### src/rtl/multi_timer_pkg.sv
// multi_timer shared types and helpers.
// Channel state encoding and the select-width function.
package multi_timer_pkg;

  typedef enum logic [1:0] {
    ST_IDLE    = 2'd0,
    ST_RUN     = 2'd1,
    ST_EXPIRED = 2'd2
  } ch_state_t;

  localparam int PS_W = 8;

  function automatic int clogb2(input int n);
    int r;
    r = 0;
    while ((1 << r) < n) r++;
    return (r < 1) ? 1 : r;
  endfunction

endpackage

### src/rtl/multi_timer_if.sv
// multi_timer register/control bundle.
// master drives controls, slave returns status.
interface multi_timer_if
  import multi_timer_pkg::*;
#(
  parameter int NCH   = 4,
  parameter int WIDTH = 16
);

  localparam int SW = clogb2(NCH);

  logic             CE;
  logic             WR;
  logic [SW-1:0]    CH_SEL;
  logic [WIDTH-1:0] TERM;
  logic             PERIODIC;
  logic [NCH-1:0]   START;
  logic [NCH-1:0]   STOP;
  logic [NCH-1:0]   IRQ_ACK;
  logic [NCH-1:0]   RUNNING;
  logic [NCH-1:0]   DONE;
  logic [NCH-1:0]   PENDING;
  logic             IRQ;

  modport master (
    output CE, WR, CH_SEL, TERM,
    output PERIODIC, START, STOP,
    output IRQ_ACK,
    input  RUNNING, DONE, PENDING,
    input  IRQ
  );

  modport slave (
    input  CE, WR, CH_SEL, TERM,
    input  PERIODIC, START, STOP,
    input  IRQ_ACK,
    output RUNNING, DONE, PENDING,
    output IRQ
  );

endinterface

### src/rtl/multi_timer_channel.sv
// One timer channel: term, mode, count,
// IDLE/RUN/EXPIRED state and sticky pending.
module timer_channel
  import multi_timer_pkg::*;
#(
  parameter int WIDTH = 16
) (
  input  logic             clk,
  input  logic             rst,
  input  logic             tick,
  input  logic             wr,
  input  logic [WIDTH-1:0] wr_term,
  input  logic             wr_per,
  input  logic             start,
  input  logic             stop,
  input  logic             ack,
  output logic             running,
  output logic             done,
  output logic             pending
);

  ch_state_t        state_q;
  logic [WIDTH-1:0] count_q;
  logic [WIDTH-1:0] term_q;
  logic             per_q;
  logic             done_q;
  logic             pend_q;

  logic [WIDTH-1:0] term_n;
  logic             per_n;
  logic [WIDTH:0]   lim;
  logic [WIDTH:0]   cnt_inc;
  logic             hit;
  logic             start_exp;
  logic             run_exp;
  logic             expire;

  // Writes apply in the same cycle; periodic term 0 acts as 1.
  always_comb begin
    term_n    = wr ? wr_term : term_q;
    per_n     = wr ? wr_per : per_q;
    lim       = {1'b0, term_n};
    if (per_n && (term_n == '0))
      lim = (WIDTH+1)'(1);
    cnt_inc   = {1'b0, count_q} + 1'b1;
    hit       = (cnt_inc >= lim);
    start_exp = !per_n && (term_n == '0);
    run_exp   = (state_q == ST_RUN) && tick && hit;
    expire    = !stop && (start ? start_exp : run_exp);
  end

  // Channel state machine; stop beats start beats counting.
  always_ff @(posedge clk) begin
    if (rst) begin
      state_q <= ST_IDLE;
      count_q <= '0;
      term_q  <= '0;
      per_q   <= 1'b0;
      done_q  <= 1'b0;
      pend_q  <= 1'b0;
    end else begin
      term_q <= term_n;
      per_q  <= per_n;
      pend_q <= expire | (pend_q & ~ack);
      if (stop) begin
        state_q <= ST_IDLE;
        count_q <= '0;
        done_q  <= 1'b0;
      end else if (start) begin
        count_q <= '0;
        if (start_exp) begin
          state_q <= ST_EXPIRED;
          done_q  <= 1'b1;
        end else begin
          state_q <= ST_RUN;
          done_q  <= 1'b0;
        end
      end else if (state_q == ST_RUN && tick) begin
        if (hit) begin
          done_q <= 1'b1;
          if (per_n) begin
            count_q <= '0;
          end else begin
            state_q <= ST_EXPIRED;
            count_q <= term_n;
          end
        end else begin
          count_q <= cnt_inc[WIDTH-1:0];
          done_q  <= 1'b0;
        end
      end else begin
        done_q <= (state_q == ST_EXPIRED);
      end
    end
  end

  assign running = (state_q == ST_RUN);
  assign done    = done_q;
  assign pending = pend_q;

endmodule

### src/rtl/multi_timer.sv
// multi_timer top: NCH channels, tick source, IRQ.
// Optional CE prescaler: define MULTI_TIMER_PRESCALE_EN.
module multi_timer
  import multi_timer_pkg::*;
#(
  parameter int NCH      = 4,
  parameter int WIDTH    = 16,
  parameter int PRESCALE = 1
) (
  input logic          CLK,
  input logic          RST,
  multi_timer_if.slave bus
);

  localparam int SW = clogb2(NCH);

  if (NCH < 2 || NCH > 16 ||
      PRESCALE < 1 || PRESCALE > 256) begin : g_bad_cfg
    $error("multi_timer: parameter out of range");
  end

  logic           tick;
  logic [NCH-1:0] pend;
  logic           irq_q;

`ifdef MULTI_TIMER_PRESCALE_EN
  localparam logic [PS_W-1:0] PS_LAST = PS_W'(PRESCALE - 1);

  logic [PS_W-1:0] pre_q;

  assign tick = bus.CE && (pre_q == PS_LAST);

  // Count CE cycles, wrapping after the last one.
  always_ff @(posedge CLK) begin
    if (RST)
      pre_q <= '0;
    else if (bus.CE)
      pre_q <= (pre_q == PS_LAST) ? '0 : pre_q + 1'b1;
  end
`else
  assign tick = bus.CE;
`endif

  for (genvar i = 0; i < NCH; i++) begin : g_ch
    logic wr_i;

    assign wr_i = bus.WR && (bus.CH_SEL == SW'(i));

    timer_channel #(.WIDTH(WIDTH)) u_ch (
      .clk     (CLK),
      .rst     (RST),
      .tick    (tick),
      .wr      (wr_i),
      .wr_term (bus.TERM),
      .wr_per  (bus.PERIODIC),
      .start   (bus.START[i]),
      .stop    (bus.STOP[i]),
      .ack     (bus.IRQ_ACK[i]),
      .running (bus.RUNNING[i]),
      .done    (bus.DONE[i]),
      .pending (pend[i])
    );
  end

  // Interrupt follows any pending flag by one cycle.
  always_ff @(posedge CLK) begin
    if (RST)
      irq_q <= 1'b0;
    else
      irq_q <= |pend;
  end

  assign bus.PENDING = pend;
  assign bus.IRQ     = irq_q;

endmodule

### src/flat_wrapper.sv
// flat-port wrapper written by rule: the top's interface ports become plain ports
module multi_timer_flat import multi_timer_pkg::*;
#(
  parameter int NCH      = 4,
  parameter int WIDTH    = 16,
  parameter int PRESCALE = 1
)
  (CLK, RST, bus_CE, bus_WR, bus_CH_SEL, bus_TERM, bus_PERIODIC, bus_START, bus_STOP, bus_IRQ_ACK, bus_RUNNING, bus_DONE, bus_PENDING, bus_IRQ);
  multi_timer_if #(.NCH(NCH), .WIDTH(WIDTH)) bus_i ();
  input logic CLK;
  input logic RST;
  input wire logic [$bits(bus_i.CE)-1:0] bus_CE;
  input wire logic [$bits(bus_i.WR)-1:0] bus_WR;
  input wire logic [$bits(bus_i.CH_SEL)-1:0] bus_CH_SEL;
  input wire logic [$bits(bus_i.TERM)-1:0] bus_TERM;
  input wire logic [$bits(bus_i.PERIODIC)-1:0] bus_PERIODIC;
  input wire logic [$bits(bus_i.START)-1:0] bus_START;
  input wire logic [$bits(bus_i.STOP)-1:0] bus_STOP;
  input wire logic [$bits(bus_i.IRQ_ACK)-1:0] bus_IRQ_ACK;
  output wire logic [$bits(bus_i.RUNNING)-1:0] bus_RUNNING;
  output wire logic [$bits(bus_i.DONE)-1:0] bus_DONE;
  output wire logic [$bits(bus_i.PENDING)-1:0] bus_PENDING;
  output wire logic [$bits(bus_i.IRQ)-1:0] bus_IRQ;
  assign bus_i.CE = bus_CE;
  assign bus_i.WR = bus_WR;
  assign bus_i.CH_SEL = bus_CH_SEL;
  assign bus_i.TERM = bus_TERM;
  assign bus_i.PERIODIC = bus_PERIODIC;
  assign bus_i.START = bus_START;
  assign bus_i.STOP = bus_STOP;
  assign bus_i.IRQ_ACK = bus_IRQ_ACK;
  assign bus_RUNNING = bus_i.RUNNING;
  assign bus_DONE = bus_i.DONE;
  assign bus_PENDING = bus_i.PENDING;
  assign bus_IRQ = bus_i.IRQ;
  multi_timer #(.NCH(NCH), .WIDTH(WIDTH), .PRESCALE(PRESCALE)) u_core (.CLK(CLK), .RST(RST), .bus(bus_i));
endmodule
### config.mk
export PLATFORM = asap7
export DESIGN_NAME = multi_timer_flat
export DESIGN_NICKNAME = d
export VERILOG_FILES = /design/src/rtl/multi_timer_pkg.sv /design/src/rtl/multi_timer_if.sv /design/src/rtl/multi_timer_channel.sv /design/src/rtl/multi_timer.sv /design/src/flat_wrapper.sv
export SDC_FILE = /design/constraint.sdc
export NUM_CORES = 1
export LEC_CHECK = 0
export BUFFER_PORTS_ARGS = -buffer_cell BUFx2_ASAP7_75t_R
export CORE_ASPECT_RATIO = 0.8
export CORE_UTILIZATION = 45
export CORNER = TC
export DETAILED_ROUTE_END_ITERATION = 7
export PLACE_DENSITY = 0.63
export SYNTH_ARGS = -nofsm -noshare
export SYNTH_HDL_FRONTEND = slang
export SYNTH_SLANG_ARGS = --single-unit
### constraint.sdc
# times in ps, capacitances in fF
create_clock -name CLK -period 960 [get_ports CLK]
set_input_delay 144 -clock CLK [delete_from_list [all_inputs] [get_ports CLK]]
set_output_delay 144 -clock CLK [all_outputs]
set_load 1 [all_outputs]
; Word-level counts from Yosys, hierarchy flattened
; Index checks and enable logic that the tools add are counted.
[word_totals]
ff_bits = 149
latch_bits = 0
mem_bits_rw = 0
romBits = 0
inputBits = 35
wordCells = 178
memories = 0
[classes]
add_sub_neg = 4
mul = 0
div_mod_pow = 0
order_cmp = 4
n_eq_ne = 15
shift = 0
n_mux = 60
n_bitwise = 12
n_reduce_logical = 58
[ops]
columns = cell, n
row1 = $mux W16, 16
row2 = $add A16 B1 Y17 const B, 4
row3 = $ge A17 B17 Y1, 4
row4 = $logic_not A16 Y1, 4
row5 = $mux W2, 20
row6 = $logic_and A1 B1 Y1, 24
row7 = $mux W1, 24
row8 = $reduce_bool A2 Y1, 8
row9 = $eq A2 B2 Y1 const B, 6
row10 = $reduce_and A3 Y1, 4
row11 = $reduce_or A3 Y1, 4
row12 = $eq A2 B1 Y1 const B, 5
row13 = $logic_not A1 Y1, 8
row14 = $ne A2 B2 Y1 const B, 4
row15 = $reduce_or A2 Y1, 4
row16 = $and A1 B1 Y1, 4
row17 = $not A1 Y1, 4
row18 = $or A1 B1 Y1, 4
row19 = $reduce_or A4 Y1, 1
row20 = $logic_not A2 Y1, 1

; Logic depth before layout (Yosys ltp)
; Gate-level depths: netlist of run 1.
[logic_depth]
depth_word = 11
ltp_mapped = 15

; Cells and area by module
; Synthesis of run 1 repeated with hierarchy kept, for this count alone.
[unflattened]
hier_cells = 1371
area_unflattened_um2 = 176.214
[by_module_without_submodules]
columns = module, n_inst, cells_each, area_each_um2, seq_area_each_um2
row1 = timer_channel (u_core.g_ch[0].u_ch ...), 3, 333, 43.361, 10.789
row2 = timer_channel (u_core.g_ch[3].u_ch), 1, 361, 45.067, 10.789
row3 = multi_timer, 1, 11, 1.064, 0.292

; Least setup slack after synthesis of run 1
; No wires, ideal clock.
[synth_timing]
kind = input to register
start = in bus_WR
end = reg u_core.g_ch[1].u_ch.count_q[0]
setup_ps = 20.0
t_arrival_ps = 573.6
required_time_ps = 940.0
setup_slack_ps = 366.3
path_stages = 14
path_cell_list = BUFx2 -> INVx1 -> OR3x1 -> BUFx2 -> AOI21x1 -> XNOR2x2 -> OR4x1 -> OR4x1 -> AOI211x1 -> OR2x2 -> BUFx3 -> BUFx4f -> AND3x1 -> OA31x2
[synth_between]
elab_chain_len = 7
word_cells_on_any_way = 9
[synth_rtl]
columns = item, line_no
row1 = start: declaration, flat_wrapper.sv:13  ; input wire logic [$bits(bus_i.WR)-1:0] bus_WR;
row2 = $logic_and A1 B1 Y1 *, multi_timer.sv:47  ; assign wr_i = bus.WR && (bus.CH_SEL == SW'(i));
row3 = $mux W16, multi_timer_channel.sv:40  ; term_n = wr ? wr_term : term_q;
row4 = $logic_not A16 Y1, multi_timer_channel.sv:43  ; if (per_n && (term_n == '0))
row5 = $logic_and A1 B1 Y1, multi_timer_channel.sv:43
row6 = $mux W16, multi_timer_channel.sv:43
row7 = $ge A17 B17 Y1, multi_timer_channel.sv:46  ; hit = (cnt_inc >= lim);
row8 = $mux W16 *, multi_timer_channel.sv:79  ; if (hit) begin
row9 = end signal: assignment, multi_timer_channel.sv:85  ; count_q <= term_n;
row10 = end signal: assignment, multi_timer_channel.sv:88  ; count_q <= cnt_inc[WIDTH-1:0];
row11 = end: declaration, multi_timer_channel.sv:23  ; logic [WIDTH-1:0] count_q;
; Mark *: on every way between the ends. The rest lies on a longest branch, timed or not.
; A chain may end at the register's enable or synchronous reset.

; Worst setup path after layout of run 1
[layout_timing]
start = in bus_CH_SEL[1]
end = reg u_core.g_ch[0].u_ch.count_q[0]
[layout_between]
elab_chain_len = 8
word_cells_on_any_way = 10
[layout_rtl]
columns = item, line_no
row1 = start: declaration, flat_wrapper.sv:14  ; input wire logic [$bits(bus_i.CH_SEL)-1:0] bus_CH_SEL;
row2 = $logic_not A2 Y1 *, multi_timer.sv:47
row3 = $logic_and A1 B1 Y1 *, multi_timer.sv:47
row4 = $mux W16, multi_timer_channel.sv:40
row5 = $logic_not A16 Y1, multi_timer_channel.sv:43
row6 = $logic_and A1 B1 Y1, multi_timer_channel.sv:43
row7 = $mux W16, multi_timer_channel.sv:43
row8 = $ge A17 B17 Y1, multi_timer_channel.sv:46
row9 = $mux W16 *, multi_timer_channel.sv:79
row10 = end signal: assignment, multi_timer_channel.sv:85
row11 = end signal: assignment, multi_timer_channel.sv:88
row12 = end: declaration, multi_timer_channel.sv:23
; Marked as above.

==> out/metrics.yaml, run 1 <==
totalNegativeSetupSlack_ps: 0
worst_slew_margin_rel: 0.301
timing.final.hold_violations: 0
synthToLayoutAreaGrowth_pct: 3.75
first_pass_grt_wire_length_um: 6080
timing.setup.critical_path_class: "in2reg"
post-route-util: 0.472
synth_most_common_cell: "DFFHQNx1"
hpwlAfterDp_um: 2840
fill_cell_instance_count_of_the_final_layout: 1834
leakage_nw: 166
number_of_vias_after_detailed_routing: 13000
ctsRootBufferMaster: "BUFx8"
area_of_combinational_cells_with_multiple_inputs_um2: 113
final.period_utilization: 0.717
core_region_area_um2: 375
syn-instance-count: 1383
synth_area_leader_cell: "DFFHQNx1"
min-delay-path-class: "reg2reg"
pwr_density_cell_nw_per_um2: 2990
post-cts-setup-buffers: 0
net_count_synth: 1418
gp_congestion: 0.587
num-nets-final: 1384
synth.cell_area_um2: 171
clock_latency_ps: 83
timing.clock.skew_ps: 7.86
clock_pin_slew_worst_setup_and_hold_paths_ps: 13
dieArea_um2: 462
fin_ws_ps: 272
rsz0062_at_grt: "false"
synth_largest_type_area_fraction: 0.254
worst-endpoint-arrival_ps: 750
asyncSetResetFlopFracSynth: 0
die_w_um: 23.8
timing_max_transition_violations_final: 0
cts.sinks: 149
top_level_ports: 48
drt-total-wl_um: 3970
wl_per_cell_um: 2.67
area.sequential_um2: 43.4
detail_route.first_pass.iterations: 4
endpoint_kind: "flip-flop"
setup_viol_count_final: 0
first_iter_violations: 409
post_synth_most_frequent_cells: "149 x DFFHQNx1, 118 x INVx1, 91 x BUFx2"
maxClockFrequency_ghz: 1.45
yosys_most_used_dff: "DFFHQNx1"
max-cap-violations: 0
synth.area.top_cells: "DFFHQNx1 25%, XNOR2x2 5.0%, OA21x2 4.7%"
ys_ff_latch: 149
antennaDiodeCount: 0
syn-mean-instance-area_um2: 0.124
vias_per_cell: 8.76
dp_worst_setup_slack_ps: 209
tritoncts.num_buffers: 17
dpl_cell_area_um2: 170
initial_core_util: 0.455
yosys_warnings: 1
ant_nets: 0
ctsLongestPathBuffers: 2
layout-drive-gt1-share: 0.318
post-route-cell-area_um2: 177
post_cts_hold_buffer_count: 0
cts-htree-levels: 4
ctsResizeCount: 0
max-vdd-ir-drop_mv: 1.75
startpoint_type: "primary input"
grt_pass1_vias: 11300
grt_max_degree: 48
io_buffers: 47
run_status: "finished, final reports clean"
yosysSeqAreaShare: 0.254
grt_use_total: 0.103
grt.overflow.total: 0
critPathMaxFanout: 34
timing.critical_path.required_ps: 1022
fp-row-count: 64
die_height_um: 19.4
synthDistinctLibCells: 46
tritoncts: "built"
tightestPinTransition_ps: 224
total_power_w: 0.000530
drc: 0
period_minus_slack_ps: 688
[layout by cell type, fill, tap and decap left out, drive strengths merged, types with 66 or more instances in the layout]
cell    netlist  layout
NOR2         66      66
OR3          80      80
BUF         109      86
AND4         77      77
DFFHQN      149     149
NAND2        77      77
OA21         78      78
AO21         70      70
AND2         73      73
INV         118     118
[per-stage QoR]
stage	hold WS [ps]	std cells
2_1_floorplan	56.7	1383
3_3_place_gp	59.3	1458
3_5_place_dp	59.0	1458
4_1_cts	59.0	1488
5_1_grt	61.0	1488
6_report	58.7	1488
[worst max-delay path, cell delays in order]
cell     delay, ps
BUFx2           54
INVx1          132
AND3x1          89
NOR2x1          21
AO21x1          36
XOR2x2          33
OR5x1           52
OA211x2         50
NAND2x2         44
AND5x1          50
OA31x2          28
[worst paths after layout]
path,from,end,slack [ps],cells past startpoint
max,bus_CH_SEL[1],u_core.g_ch[0].u_ch.count_q[0],272,11
min,u_core.g_ch[3].u_ch.state_q[1],u_core.g_ch[3].u_ch.state_q[1],59,1
max reg2reg,u_core.g_ch[1].u_ch.count_q[0],u_core.g_ch[1].u_ch.count_q[2],366,10
min reg2reg,u_core.g_ch[3].u_ch.state_q[1],u_core.g_ch[3].u_ch.state_q[1],59,1
[power by group]
part | internal (W) | switching, W
Sequential | 0.000193 | 0.00000438
Combinational | 0.0000397 | 0.0000582
Clock | 0.000153 | 0.0000809
[routing by layer]
metal / global-route usage / part of all wire / routed length [um] / up-vias
M7: 0 / 0 / 0 / -
M6: 0 / 0 / 0 / 0
M5: 0.0209 / 0.017 / 68 / 0
M4: 0.0290 / 0.099 / 394 / 58
M3: 0.181 / 0.45 / 1770 / 805
M2: 0.273 / 0.44 / 1730 / 7224
M1: - / - / - / 4942
[final cells by class]
type,instances,share of cell area
tap,128,0.0211
sequential,149,0.245
timing repair buffer,56,0.0238
clock buffer,30,0.0406
inverter,118,0.0291
multi-input combinational,1007,0.640
[cell families (layout without fill, tap and decap cells)]
| kind of cell | count (synthesis) | in the layout | synth area share |
|---|---|---|---|
| AOI/OAI and AO/OA | 399 | 399 | 0.295 |
| xor gates and xnor gates | 80 | 80 | 0.0751 |
| adders and majority gates | 15 | 15 | 0.0115 |
| buffers and inverters | 227 | 204 | 0.0813 |
| DFF | 149 | 149 | 0.254 |
| and+or+nand+nor | 513 | 513 | 0.283 |
[state kept, by name, indices dropped and copies added, names as in the netlist]
name,count
u_core.g_ch.u_ch.term_q,64
u_core.g_ch.u_ch.pending,4
u_core.g_ch.u_ch.per_q,4
u_core.g_ch.u_ch.state_q,8
u_core.bus.IRQ,1
u_core.g_ch.u_ch.done,4
u_core.g_ch.u_ch.count_q,64
(Power assumes the default switching activity.)
==> inputs of run 2 (changes only) <==
Settings changed: ABC_AREA from default to 1, PLACE_DENSITY 0.63 to 0.65.
Clock period 960 ps to 600 ps, I/O delays scaled along.
==> run 2 against run 1 <==
Sequential power rose by 59%. Synthesized area rose by 23%. First-iteration DRC count fell by 41%. Combinational power rose by 130%. Clock power rose by 89%. Via count rose by 16%. Setup slack got worse by 200 ps. Sequential share of layout area fell by 4.8 points. Final area rose by 25%. Power rose by 84%. Non-clock buffer count rose by 8. Flip-flop and latch count did not move. Critical endpoint is now u_core.g_ch[3].u_ch.count_q[5].
==> out/metrics.yaml, run 2 <==
run_status: "finished, final reports clean"
power.switching_w: 0.000311
synth.area.top_cells: "DFFHQNx1 21%, NAND2x1 14%, NOR2x1 11%"
min-delay-path-class: "in2reg"
critical-path-top-cell-by-count: "NAND2x1"
maxClockFrequency_ghz: 1.91
timing.setup.critical_path_class: "reg2reg"
syn-instance-count: 1882
synthDistinctLibCells: 39
synth_comb_area_leader: "simple AND/OR/NAND/NOR gates"
fp-row-count: 71
yosys.area_share.adder: 0.00187
max-vdd-ir-drop_mv: 2.11
worst_slew_margin_rel: 0.323
top_level_ports: 48
post-route-cell-area_um2: 221
grt_use_total: 0.101
first_pass_grt_wire_length_um: 7130
ant_nets: 0
critPathMaxFanout: 15
leakage_nw: 197
yosysSeqAreaShare: 0.207
net_count_synth: 1917
timing.clock.skew_ps: 8.06
timing.final.hold_violations: 0
detail_route.first_pass.iterations: 4
yosys_most_used_dff: "DFFHQNx1"
critPathBufInv: 1
wl_per_cell_um: 2.27
syn-mean-instance-area_um2: 0.112
power_frac_seq: 0.320
total_power_w: 0.000977
timing.critical_path.required_ps: 664
synth_largest_type_area_fraction: 0.207
antennaDiodeCount: 0
die_w_um: 26.2
timing_max_transition_violations_final: 0
io_buffers: 47
critical_path.top_delay_family: "simple AND/OR/NAND/NOR gates"
crit_path_max_incr_delay_ps: 78
clock_pin_slew_worst_setup_and_hold_paths_ps: 13
post_cts_hold_buffer_count: 0
period_minus_slack_ps: 524
initial_core_util: 0.455
synthSimpleGateAreaFrac: 0.395
number_of_vias_after_detailed_routing: 15100
setup_viol_count_final: 0
cts-htree-levels: 4
rsz0062_at_grt: "false"
largest_registers: "u_core.g_ch.u_ch.count_q x64, u_core.g_ch.u_ch.term_q x64, u_core.g_ch.u_ch.state_q x8"
synth_most_common_cell: "NAND2x1"
hpwlAfterDp_um: 3570
grt.overflow.total: 0
post-cts-setup-buffers: 0
tritoncts: "built"
ctsLongestPathBuffers: 2
fill_cell_instance_count_of_the_final_layout: 2326
startpoint_type: "flip-flop"
worst-endpoint-arrival_ps: 588
asyncSetResetFlopFracSynth: 0
internal_power_w: 0.000665
layout-drive-gt1-share: 0.176
tritoncts.num_buffers: 17
power.share.switching: 0.319
fraction_of_synthesized_cell_area_in_xor_and_xnor_cells: 0.0435
final_cell_mix: "341 x NAND2x1, 264 x NOR2x1, 229 x INVx1"
post_synth_most_frequent_cells: "341 x NAND2x1, 264 x NOR2x1, 229 x INVx1"
ys_ff_latch: 149
ctsResizeCount: 0
endpoint_kind: "flip-flop"
cts.sinks: 149
vias_per_cell: 7.44
dpl_cell_area_um2: 212
drt-total-wl_um: 4600
path_cells: "NOR2x2 > NAND2x1 > NOR2x1 > NAND2x1 > NAND2x1 > AND2x2 > XOR2x2 > NAND2x1 > NOR2x2 > NAND2x2 > OAI21x1 > NOR2x2 > INVx4 > NAND3x1 > AOI21x1"
power.clock.fraction: 0.452
pwr_density_cell_nw_per_um2: 4420
max-cap-violations: 0
tightestPinTransition_ps: 217
yosys_warnings: 1
grt_pass1_vias: 13400
totalNegativeSetupSlack_ps: 0
synthToLayoutAreaGrowth_pct: 4.96
dieArea_um2: 559
synth.cell_area_um2: 210
final_common_cell: "NAND2x1"
final.period_utilization: 0.874
first_iter_violations: 243
die_height_um: 21.3
drc: 0
synth_area_leader_cell: "DFFHQNx1"
grt_max_degree: 59
ctsRootBufferMaster: "BUFx8"
num-nets-final: 1910
core_region_area_um2: 463
critical-path-slowest-cell: "DFFHQNx1"
clock_latency_ps: 83
gp_congestion: 0.582
power.share.combinational: 0.227
synthesized_area_fraction_occupied_by_ao_oa_aoi_and_oai_cells: 0.265
run 2: changes by cell type after synthesis, moves of 39 or more:
cell / change
AND4x1: -67
AO221x1: -39
AOI21x1: +114
INVx1: +111
NAND2x1: +265
NAND3x1: +72
NOR2x1: +198
OAI21x1: +150
OR3x1: -69
OR4x1: -48
XNOR2x2: -45
run 2: stage by stage:
stage / utilization / std cells / hold WS (ps) / worst slack [ps]
after global routing: 0.477 / 2030 / 26.7 / 57.0
after CTS: 0.477 / 2030 / 25.6 / 82.3
final: 0.477 / 2030 / 30.8 / 75.8
after global placement: 0.458 / 1998 / 53.2 / 32.3
after detailed placement: 0.458 / 1998 / 53.4 / 24.3
after floorplan: - / 1882 / 51.8 / 140
run 2: cell type report:
cell class	instances	area, um2	area share
clock buffers	25	7.84	0.0355
inverters	241	10.8	0.0487
multi-input cells	1402	148	0.672
repair buffers	64	5.28	0.0239
flip-flops and latches	149	43.4	0.197
clock inverters	7	0.962	0.00436
well taps	142	4.14	0.0188
run 2: worst reg2reg max path, stage by stage, from the launching register on:
cell	delay, ps
DFFHQNx1	78
NOR2x2	34
NAND2x1	28
NOR2x1	26
NAND2x1	34
NAND2x1	16
AND2x2	25
XOR2x2	34
NAND2x1	14
NOR2x2	14
NAND2x2	17
OAI21x1	38
NOR2x2	56
INVx4	56
NAND3x1	19
AOI21x1	15
run 2: kinds of logic after synthesis:
group                    count (synthesis)
AO/OA/AOI/OAI                          502
flip-flops                             149
adder cells (fa/ha/maj)                  3
buffers and inverters                  331
AND/OR/NAND/NOR                        840
XOR/XNOR                                57
run 2: power groups by stage:
| stage | clock network, W | logic (W) | registers [W] |
|---|---|---|---|
| 2_1_floorplan | 0 | 0.000198 | 0.000321 |
| 3_3_place_gp | 0 | 0.000220 | 0.000321 |
| 3_5_place_dp | 0 | 0.000221 | 0.000321 |
| 4_1_cts | 0.000445 | 0.000222 | 0.000313 |
| 5_1_grt | 0.000456 | 0.000233 | 0.000313 |
| 6_report | 0.000442 | 0.000222 | 0.000313 |
run 2: routing by layer:
metal  share of wire  routed length [um]  vias to the layer above  GRT usage
M1                 -                   -                     5967          -
M6                 0                   0                        0          0
M2              0.45                2060                     8344      0.270
M3              0.45                2070                      714      0.183
M5             0.019                  87                        0     0.0164
M4             0.085                 390                       76     0.0243
M7                 0                   0                        -          0
run 2: path summary, 6_finish.rpt:
check	start	end	slack (ps)	cells past startpoint
min reg2reg	u_core.g_ch[3].u_ch.state_q[1]	u_core.g_ch[3].u_ch.state_q[1]	53	1
max reg2reg	u_core.g_ch[3].u_ch.count_q[0]	u_core.g_ch[3].u_ch.count_q[5]	76	15
min	bus_IRQ_ACK[2]	u_core.g_ch[2].u_ch.pending	31	3
max	u_core.g_ch[3].u_ch.count_q[0]	u_core.g_ch[3].u_ch.count_q[5]	76	15
==> inputs of run 3 (changes only) <==
Settings changed: CORE_UTILIZATION 45 to 27, GPL_TIMING_DRIVEN from default to 0, PLACE_DENSITY 0.65 to 0.45.
==> run 3 against run 2 <==
Flip-flop and latch count stayed put. Critical path depth is 1 higher. Final area is 3.0% higher. Clock skew is 0.18 ps higher. Clock power is 17% lower. Largest cell class unchanged. Count of clock-buffer cells in the layout is 7 lower. Register-to-register slack better by 21 ps. Routed wire length is 20% higher. Core utilization is 18 points lower. Die area is 60% higher.
==> out/metrics.yaml, run 3 (synthesis results as in run 2) <==
run_status: "finished, final reports clean"
io_buffers: 36
wl_m4_um: 297
dp_worst_setup_slack_ps: 53.5
period_minus_slack_ps: 503
totalNegativeSetupSlack_ps: 0
hpwlAfterDp_um: 4460
setup_viol_count_final: 0
grt_pass1_vias: 13500
ctsResizeCount: 0
top_level_ports: 48
layout-drive-gt1-share: 0.203
critPathMaxFanout: 10
num-nets-final: 1972
final.period_utilization: 0.838
grt_max_degree: 17
timing.final.hold_violations: 0
tightestPinTransition_ps: 88.3
power.switching_w: 0.000327
worst_reg_to_reg_cells: 16
post-cts-setup-buffers: 0
post-route-cell-area_um2: 227
final_cell_mix: "341 x NAND2x1, 264 x NOR2x1, 229 x INVx1"
wl_per_cell_um: 2.53
whs_ps: 26.1
dieArea_um2: 896
timing.setup.critical_path_class: "reg2reg"
leakage_nw: 202
fin_ws_ps: 97.1
die_height_um: 27.0
worstHoldPathCells: 3
first_iter_violations: 166
first_pass_grt_wire_length_um: 8100
gp_congestion: 0.577
drc: 0
tritoncts.num_buffers: 17
clock_pin_slew_worst_setup_and_hold_paths_ps: 15
max-cap-violations: 0
fp-row-count: 92
cts.sinks: 149
core_region_area_um2: 774
number_of_vias_after_detailed_routing: 15300
ctsRootBufferMaster: "BUFx8"
maxClockFrequency_ghz: 1.99
min-delay-path-class: "in2reg"
power.share.combinational: 0.258
cts-htree-levels: 4
tritoncts: "built"
initial_core_util: 0.272
worst-endpoint-arrival_ps: 571
rsz0062_at_grt: "false"
antennaDiodeCount: 0
timing.clock.skew_ps: 8.24
area_of_combinational_cells_with_multiple_inputs_um2: 148
synthToLayoutAreaGrowth_pct: 8.09
ctsLongestPathBuffers: 2
dpl_cell_area_um2: 220
grt.overflow.total: 0
grt_use_total: 0.0743
post_cts_hold_buffer_count: 0
routed-wl-m3_um: 2430
vias_per_cell: 7.00
startpoint_type: "flip-flop"
max-vdd-ir-drop_mv: 2.24
m2_wire_length_um: 2680
power.share.switching: 0.357
pwr_density_cell_nw_per_um2: 4020
timing.critical_path.required_ps: 668
drt-total-wl_um: 5510
endpoint_kind: "flip-flop"
ant_nets: 0
fill_cell_instance_count_of_the_final_layout: 3638
power_frac_seq: 0.341
timing.reg2reg.setup_slack_ps: 97
worst_slew_margin_rel: 0.724
clock_latency_ps: 87
area.sequential_um2: 43.4
die_w_um: 33.2
detail_route.first_pass.iterations: 4
final_common_cell: "NAND2x1"
power.clock.fraction: 0.401
total_power_w: 0.000915
timing_max_transition_violations_final: 0
internal_power_w: 0.000588
largest_registers: "u_core.g_ch.u_ch.count_q x64, u_core.g_ch.u_ch.term_q x64, u_core.g_ch.u_ch.state_q x8"
-- run 3: changes by cell type in the layout (fill, tap and decap cells not counted) --
cell / before / now
BUFx2: 48 / 95
BUFx3: 12 / 21
BUFx24: 5 / 0
BUFx4f: 0 / 4
CKINVDCx5p33: 0 / 3
INVx3: 2 / 5
INVx6: 2 / 5
BUFx12f: 0 / 2
INVx5: 3 / 1
BUFx10: 1 / 0
BUFx6f: 6 / 5
-- run 3: routing by layer --
layer / track usage / vias up / part of all wire
M7: 0 / - / 0
M6: 0 / 0 / 0
M5: 0.0149 / 0 / 0.019
M4: 0.0150 / 69 / 0.054
M3: 0.133 / 543 / 0.44
M2: 0.200 / 8562 / 0.49
M1: - / 6092 / -
-- run 3: final timing paths --
check	startpoint	to
worst max-delay path	u_core.g_ch[3].u_ch.count_q[0]	u_core.g_ch[3].u_ch.count_q[11]
worst min-delay path	bus_IRQ_ACK[3]	u_core.g_ch[3].u_ch.pending
worst max register to register	u_core.g_ch[3].u_ch.count_q[0]	u_core.g_ch[3].u_ch.count_q[11]
worst min register to register	u_core.g_ch[3].u_ch.state_q[1]	u_core.g_ch[3].u_ch.state_q[1]
-- run 3: area by class of cell --
| cell class | count | share of cell area |
|---|---|---|
| Inverter | 241 | 0.0473 |
| Multi-Input combinational cell | 1402 | 0.653 |
| Clock inverter | 14 | 0.0101 |
| Sequential cell | 149 | 0.191 |
| Buffer | 90 | 0.0342 |
| Clock buffer | 18 | 0.0237 |
| Timing Repair Buffer | 36 | 0.0115 |
| Tap cell | 231 | 0.0296 |
-- run 3: metrics by stage --
step,utilization,std cells
3_5_place_dp,0.284,2149
3_3_place_gp,0.284,2149
5_1_grt,0.294,2181
2_1_floorplan,-,1882
4_1_cts,0.294,2181
6_report,0.294,2181
-- run 3: power by group through the flow --
stage               Combinational [W]  Clock (W)  Sequential [W]
floorplan                    0.000198          0        0.000321
global placement             0.000237          0        0.000321
detailed placement           0.000237          0        0.000321
CTS                          0.000238   0.000373        0.000312
global route                 0.000248   0.000385        0.000312
finish                       0.000236   0.000367        0.000312
-- run 3: worst max-delay path: stages (launching register included) --
cell	delay, ps
DFFHQNx1	79
NOR2x2	34
NAND2x1	28
NOR2x1	27
NAND2x1	34
NAND2x1	16
AND2x2	26
XOR2x2	34
NAND2x1	13
NOR2x2	13
NAND2x2	17
OAI21x1	38
NOR2x2	36
INVx4	25
BUFx12f	26
NAND3x1	12
AOI21x1	15
